<file path="src/rtl/control_sequencer.sv">
// ============================================================================
//  Module   : control_sequencer
//  Purpose  : Hardwired Moore control unit: fetch, decode, execute sequencing
//             for the datapath (one T-state per clock).
//  Revision : 1.0 - initial release
// ============================================================================
`default_nettype none

module control_sequencer #(
  parameter logic [4:0] OP_LD   = 5'b00000,
  parameter logic [4:0] OP_LDI  = 5'b00001,
  parameter logic [4:0] OP_ST   = 5'b00010,
  parameter logic [4:0] OP_ADD  = 5'b00011,
  parameter logic [4:0] OP_SUB  = 5'b00100,
  parameter logic [4:0] OP_AND  = 5'b00101,
  parameter logic [4:0] OP_OR   = 5'b00110,
  parameter logic [4:0] OP_HALT = 5'b11011,
  parameter logic [5:0] ALU_ADD = 6'd13,
  parameter logic [5:0] ALU_SUB = 6'd14,
  parameter logic [5:0] ALU_AND = 6'd1,
  parameter logic [5:0] ALU_OR  = 6'd2
) (
  input  logic        clock,
  input  logic        clr,
  input  logic        stop,
  input  logic [31:0] ir,
  output logic [31:0] enc_input,
  output logic [31:0] reg_enable,
  output logic        incPC,
  output logic        read,
  output logic        write,
  output logic        Gra,
  output logic        Grb,
  output logic        Grc,
  output logic        Rin,
  output logic        Rout,
  output logic        BAout,
  output logic [5:0]  ALU_Sel,
  output logic        run
);

  localparam int ZLOW = 19;
  localparam int PC   = 20;
  localparam int IR   = 21;
  localparam int MDR  = 22;
  localparam int MAR  = 23;
  localparam int Y    = 24;
  localparam int C    = 25;

  typedef enum logic [3:0] {
    S_RST    = 4'd0,
    S_T0     = 4'd1,
    S_T1     = 4'd2,
    S_T2     = 4'd3,
    S_T3     = 4'd4,
    S_T4     = 4'd5,
    S_T5     = 4'd6,
    S_T6     = 4'd7,
    S_T7     = 4'd8,
    S_HALTED = 4'd9
  } state_t;

  state_t     state, state_next;
  logic [4:0] opcode;
  logic       stop_pending;
  logic [4:0] ir_op;
  logic       op_is_alu;
  logic       op_is_two_step;
  logic       ir_op_known;
  state_t     boundary;
  logic [5:0] alu_code;
  logic       unused_ir_bits;

  assign ir_op          = ir[31:27];
  assign unused_ir_bits = ^ir[26:0];

  assign op_is_alu      = (opcode == OP_ADD) || (opcode == OP_SUB) ||
                          (opcode == OP_AND) || (opcode == OP_OR);
  assign op_is_two_step = (opcode == OP_LD) || (opcode == OP_ST);
  assign ir_op_known    = (ir_op == OP_LD)  || (ir_op == OP_LDI) ||
                          (ir_op == OP_ST)  || (ir_op == OP_ADD) ||
                          (ir_op == OP_SUB) || (ir_op == OP_AND) ||
                          (ir_op == OP_OR);

  // A stop request is remembered so a short pulse mid-instruction still halts
  // at the next instruction boundary.
  assign boundary = (stop || stop_pending) ? S_HALTED : S_T0;

  always_comb begin
    alu_code = ALU_ADD;
    case (opcode)
      OP_SUB:  alu_code = ALU_SUB;
      OP_AND:  alu_code = ALU_AND;
      OP_OR:   alu_code = ALU_OR;
      default: alu_code = ALU_ADD;
    endcase
  end

  always_ff @(posedge clock) begin
    if (clr) begin
      state        <= S_RST;
      stop_pending <= 1'b0;
      opcode       <= OP_LD;
    end else begin
      state <= state_next;
      if (stop) stop_pending <= 1'b1;
      if (state == S_T2) opcode <= ir_op;
    end
  end

  always_comb begin
    state_next = state;
    enc_input  = '0;
    reg_enable = '0;
    incPC      = 1'b0;
    read       = 1'b0;
    write      = 1'b0;
    Gra        = 1'b0;
    Grb        = 1'b0;
    Grc        = 1'b0;
    Rin        = 1'b0;
    Rout       = 1'b0;
    BAout      = 1'b0;
    ALU_Sel    = '0;
    run        = (state != S_RST) && (state != S_HALTED);

    case (state)
      S_RST: state_next = S_T0;
      S_T0: begin
        enc_input[PC]   = 1'b1;
        reg_enable[MAR] = 1'b1;
        incPC           = 1'b1;
        state_next      = S_T1;
      end
      S_T1: begin
        read            = 1'b1;
        reg_enable[MDR] = 1'b1;
        state_next      = S_T2;
      end
      S_T2: begin
        enc_input[MDR] = 1'b1;
        reg_enable[IR] = 1'b1;
        if (ir_op == OP_HALT)  state_next = S_HALTED;
        else if (ir_op_known)  state_next = S_T3;
        else                   state_next = boundary;
      end
      S_T3: begin
        Grb           = 1'b1;
        reg_enable[Y] = 1'b1;
        if (op_is_alu) Rout  = 1'b1;
        else           BAout = 1'b1;
        state_next = S_T4;
      end
      S_T4: begin
        reg_enable[ZLOW] = 1'b1;
        if (op_is_alu) begin
          Grc     = 1'b1;
          Rout    = 1'b1;
          ALU_Sel = alu_code;
        end else begin
          enc_input[C] = 1'b1;
          ALU_Sel      = ALU_ADD;
        end
        state_next = S_T5;
      end
      S_T5: begin
        enc_input[ZLOW] = 1'b1;
        if (op_is_two_step) begin
          reg_enable[MAR] = 1'b1;
          state_next      = S_T6;
        end else begin
          Gra        = 1'b1;
          Rin        = 1'b1;
          state_next = boundary;
        end
      end
      S_T6: begin
        reg_enable[MDR] = 1'b1;
        if (opcode == OP_LD) begin
          read = 1'b1;
        end else begin
          Gra  = 1'b1;
          Rout = 1'b1;
        end
        state_next = S_T7;
      end
      S_T7: begin
        if (opcode == OP_LD) begin
          enc_input[MDR] = 1'b1;
          Gra            = 1'b1;
          Rin            = 1'b1;
        end else begin
          write = 1'b1;
        end
        state_next = boundary;
      end
      S_HALTED: state_next = S_HALTED;
      default:  state_next = S_RST;
    endcase
  end

endmodule

`default_nettype wire

</file>
<file path="config.mk">
export PLATFORM = asap7
export DESIGN_NAME = control_sequencer
export DESIGN_NICKNAME = d
export VERILOG_FILES = /design/src/rtl/control_sequencer.sv
export SDC_FILE = /design/constraint.sdc
export NUM_CORES = 1
export LEC_CHECK = 0
export BUFFER_PORTS_ARGS = -buffer_cell BUFx2_ASAP7_75t_R
export CAP_MARGIN = 20
export CORE_MARGIN = 1
export CORE_UTILIZATION = 40
export CORNER = BC
export DETAILED_ROUTE_END_ITERATION = 16
export PLACE_DENSITY = 0.9
export SYNTH_ARGS = -nofsm -noshare
export SYNTH_HDL_FRONTEND = slang
export SYNTH_SLANG_ARGS = --single-unit
</file>
<file path="constraint.sdc">
# times in ps, capacitances in fF
create_clock -name clock -period 190 [get_ports clock]
set_input_delay 38 -clock clock [delete_from_list [all_inputs] [get_ports clock]]
set_output_delay 38 -clock clock [all_outputs]
set_load 3 [all_outputs]
</file>
==> impl_metrics.toml <==
[clocking]
htreeDepth = 1
clock_path_buffers = 2
cts_hold_buf = 0
clk_latency_ps = 29
tritoncts = "done"
clockRootBuffer = "BUFx2"
clk_transition_reported_paths_ps = 15
cts.sink_count = 10
cts_made_buffers = 3

[grt]
grt_pass1_wl_um = 556
grt_pass1_vias = 1293
grt_remaining_overflow = 0
grt_max_degree = 10
track_usage_pct = 6.28

[die]
fp.dieH_um = 8.44
dieWidth_um = 8.44
die-area_um2 = 71.2
io_pins = 115
initial_core_util_pct = 41.9
rows = 23
core_area_um2 = 39.6

[sta]
setup_tns_ps = -234
max_freq_ghz = 4.61
period_share_pct = 114
fin_crit_ps = 217
max-slew-margin-rel_pct = 89.6
timing.final.ws_setup_ps = -26.9
tightest_slew_ps = 33.2
grt_setup_unrepaired = "yes"
hold_viol_final = 0
fin_skew_ps = 1.74
drv_slew = 0
holdWs_ps = 23.4
finalSetupViolations = 17

[yosys]
synth_top_area_share_pct = 27.3
yosys_warnings = 1
yosysTopAreaCell = "BUFx2"
synth_area_um2 = 16.6
synth_seq_cells = 10
ys_types = 33
synth.area.top_cells = "BUFx2 27%, DFFHQNx1 18%, AND2x2 5.8%"
ys_seq_area_share_pct = 17.6
syn-instance-count = 165
syn_area_per_cell_um2 = 0.100

[pwr]
p_sw_share_pct = 38.1
leakagePower_nw = 17.3
total_power_uw = 303
irDropWorstVdd_mv = 3.75
switching_power_uw = 115
power_frac_clock_pct = 20.6
comb_power_share_pct = 49.1
power.density_nw_per_um2 = 13300
p_int_uw = 188
pwr-share-seq_pct = 30.3

[final_layout]
final_area_um2 = 22.8
diodes = 0
drive_gt1_share_pct = 52.5
area_growth_syn_to_layout_pct = 37.4
nets = 253

[critical_path]
worst_setup_path_end_kind = "output port"
cp_max_fo = 4
cp-start-kind = "flop"
crit_arrival_ps = 179
worst-setup-path-type = "flop to output port"
worstPathRequired_ps = 152

[place]
numPortBuffers = 30
placedInstanceArea_um2 = 18.6
globalplace.congestion = 0.481
dpl.hpwl_um = 293

[route]
wire_per_inst_um = 1.40
drc = 0
drt-initial-drc-count = 20
wl_um = 368
drt-vias-per-instance = 5.10
ant_nets = 0
num_vias = 1342
drtPass1Iterations = 2

[status]
status = "complete, but fails checks"
violations = "setup timing"

[job]
cap_violations = 0

[worst_hold_path]
hold_class = "primary input to flop"
==> power groups by stage <==
stage | sequential (mW) | combinational, mW | clock, mW
after floorplan | 0.0927 | 0.122 | 0
after global placement | 0.0934 | 0.118 | 0
after detailed placement | 0.0935 | 0.119 | 0
after CTS | 0.0913 | 0.144 | 0.0635
after global routing | 0.0920 | 0.155 | 0.0673
final | 0.0917 | 0.149 | 0.0625
==> sequential cells by signal, summed over array words and instances (netlist names) <==
name / count
opcode: 5
state: 4
stop_pending: 1
==> per-layer routing <==
metal	up-vias	global-route usage [%]	wire, µm
M3	122	10.7	154
M5	0	4.73	39
M7	-	0	0
M6	0	0	0
M2	645	11.8	117
M4	49	4.20	56
M1	526	-	-
==> worst max-delay path, cell delays in order (launching register included) <==
cell,delay [ps]
DFFHQNx1,44
BUFx3,19
BUFx6f,13
XNOR2x2,23
OR3x1,18
AND2x2,17
BUFx6f,14
==> synthesized netlist by cell type <==
master	count
AND2x2	11
AND2x4	1
AND3x1	6
AND3x2	2
AND4x1	5
AND4x2	1
AND5x2	1
AO21x1	4
AO221x1	1
AO22x1	1
AO22x2	1
AO32x1	1
AOI21x1	1
BUFx2	62
BUFx3	3
BUFx4f	2
BUFx6f	3
DFFHQNx1	10
INVx1	8
INVx2	3
INVx5	1
INVx8	1
NAND2x1	8
NOR2x1	4
OA211x2	8
OA21x2	4
OA31x2	1
OAI21x1	2
OR2x2	1
OR3x1	5
OR4x1	1
TIELOx1	1
XNOR2x2	1
==> placed cells by master, fill, tap and decap left out, drive strengths merged, types with 2 or more instances in the layout <==
cell / count
DFFHQN: 10
AND4: 6
INV: 13
AO21: 4
NAND2: 8
BUF: 66
OR3: 5
OA211: 8
NOR2: 4
AND3: 8
AO22: 2
OA21: 4
AND2: 12
OAI21: 2
TIELO: 57
==> stage by stage <==
stage | worst slack (ps) | utilization [%] | instances
6_report | -26.9 | 57.6 | 263
5_1_grt | -32.9 | 57.6 | 263
4_1_cts | -27.0 | 55.7 | 260
3_5_place_dp | 1.00 | 47.1 | 244
3_3_place_gp | 3.07 | 47.1 | 244
2_1_floorplan | 0.0328 | - | 221
==> cells by family after synthesis <==
group                     count (synthesis)  share of synthesized area [%]
other                                     1                          0.264
AOI/OAI and AO/OA                        24                           16.9
xor gates and xnor gates                  1                          0.967
DFF                                      10                           17.6
buffers and inverters                    83                           37.6
and+or+nand+nor                          46                           26.7
==> final timing paths <==
path / depth (start not counted) / start / endpoint / slack, ps
min reg2reg: 2 / stop_pending$_SDFFE_PP0P_ / stop_pending$_SDFFE_PP0P_ / 46
max reg2reg: 6 / opcode[0]$_SDFFE_PP0P_ / state[1]$_SDFF_PP0_ / 21
max: 6 / opcode[0]$_SDFFE_PP0P_ / ALU_Sel[2] / -27
min: 2 / stop / stop_pending$_SDFFE_PP0P_ / 23
==> cell type report <==
class,count,area [µm²]
Tap cell,46,1.34
Inverter,13,0.816
Fill cell,225,16.8
Tie cell,57,2.49
Multi-Input combinational cell,71,8.24
Timing Repair Buffer,62,6.60
Clock buffer,4,0.335
Sequential cell,10,2.95
==> what timing repair did <==
item | 4_1_cts | 5_1_grt
endpoints found under the setup margin | 20 | 21
pin swaps | 17 | 6
setup buffers | 12 | 3
resized for setup | 51 | 14
endpoints found under the hold margin | 0 | 0
(Power assumes the default switching activity.)
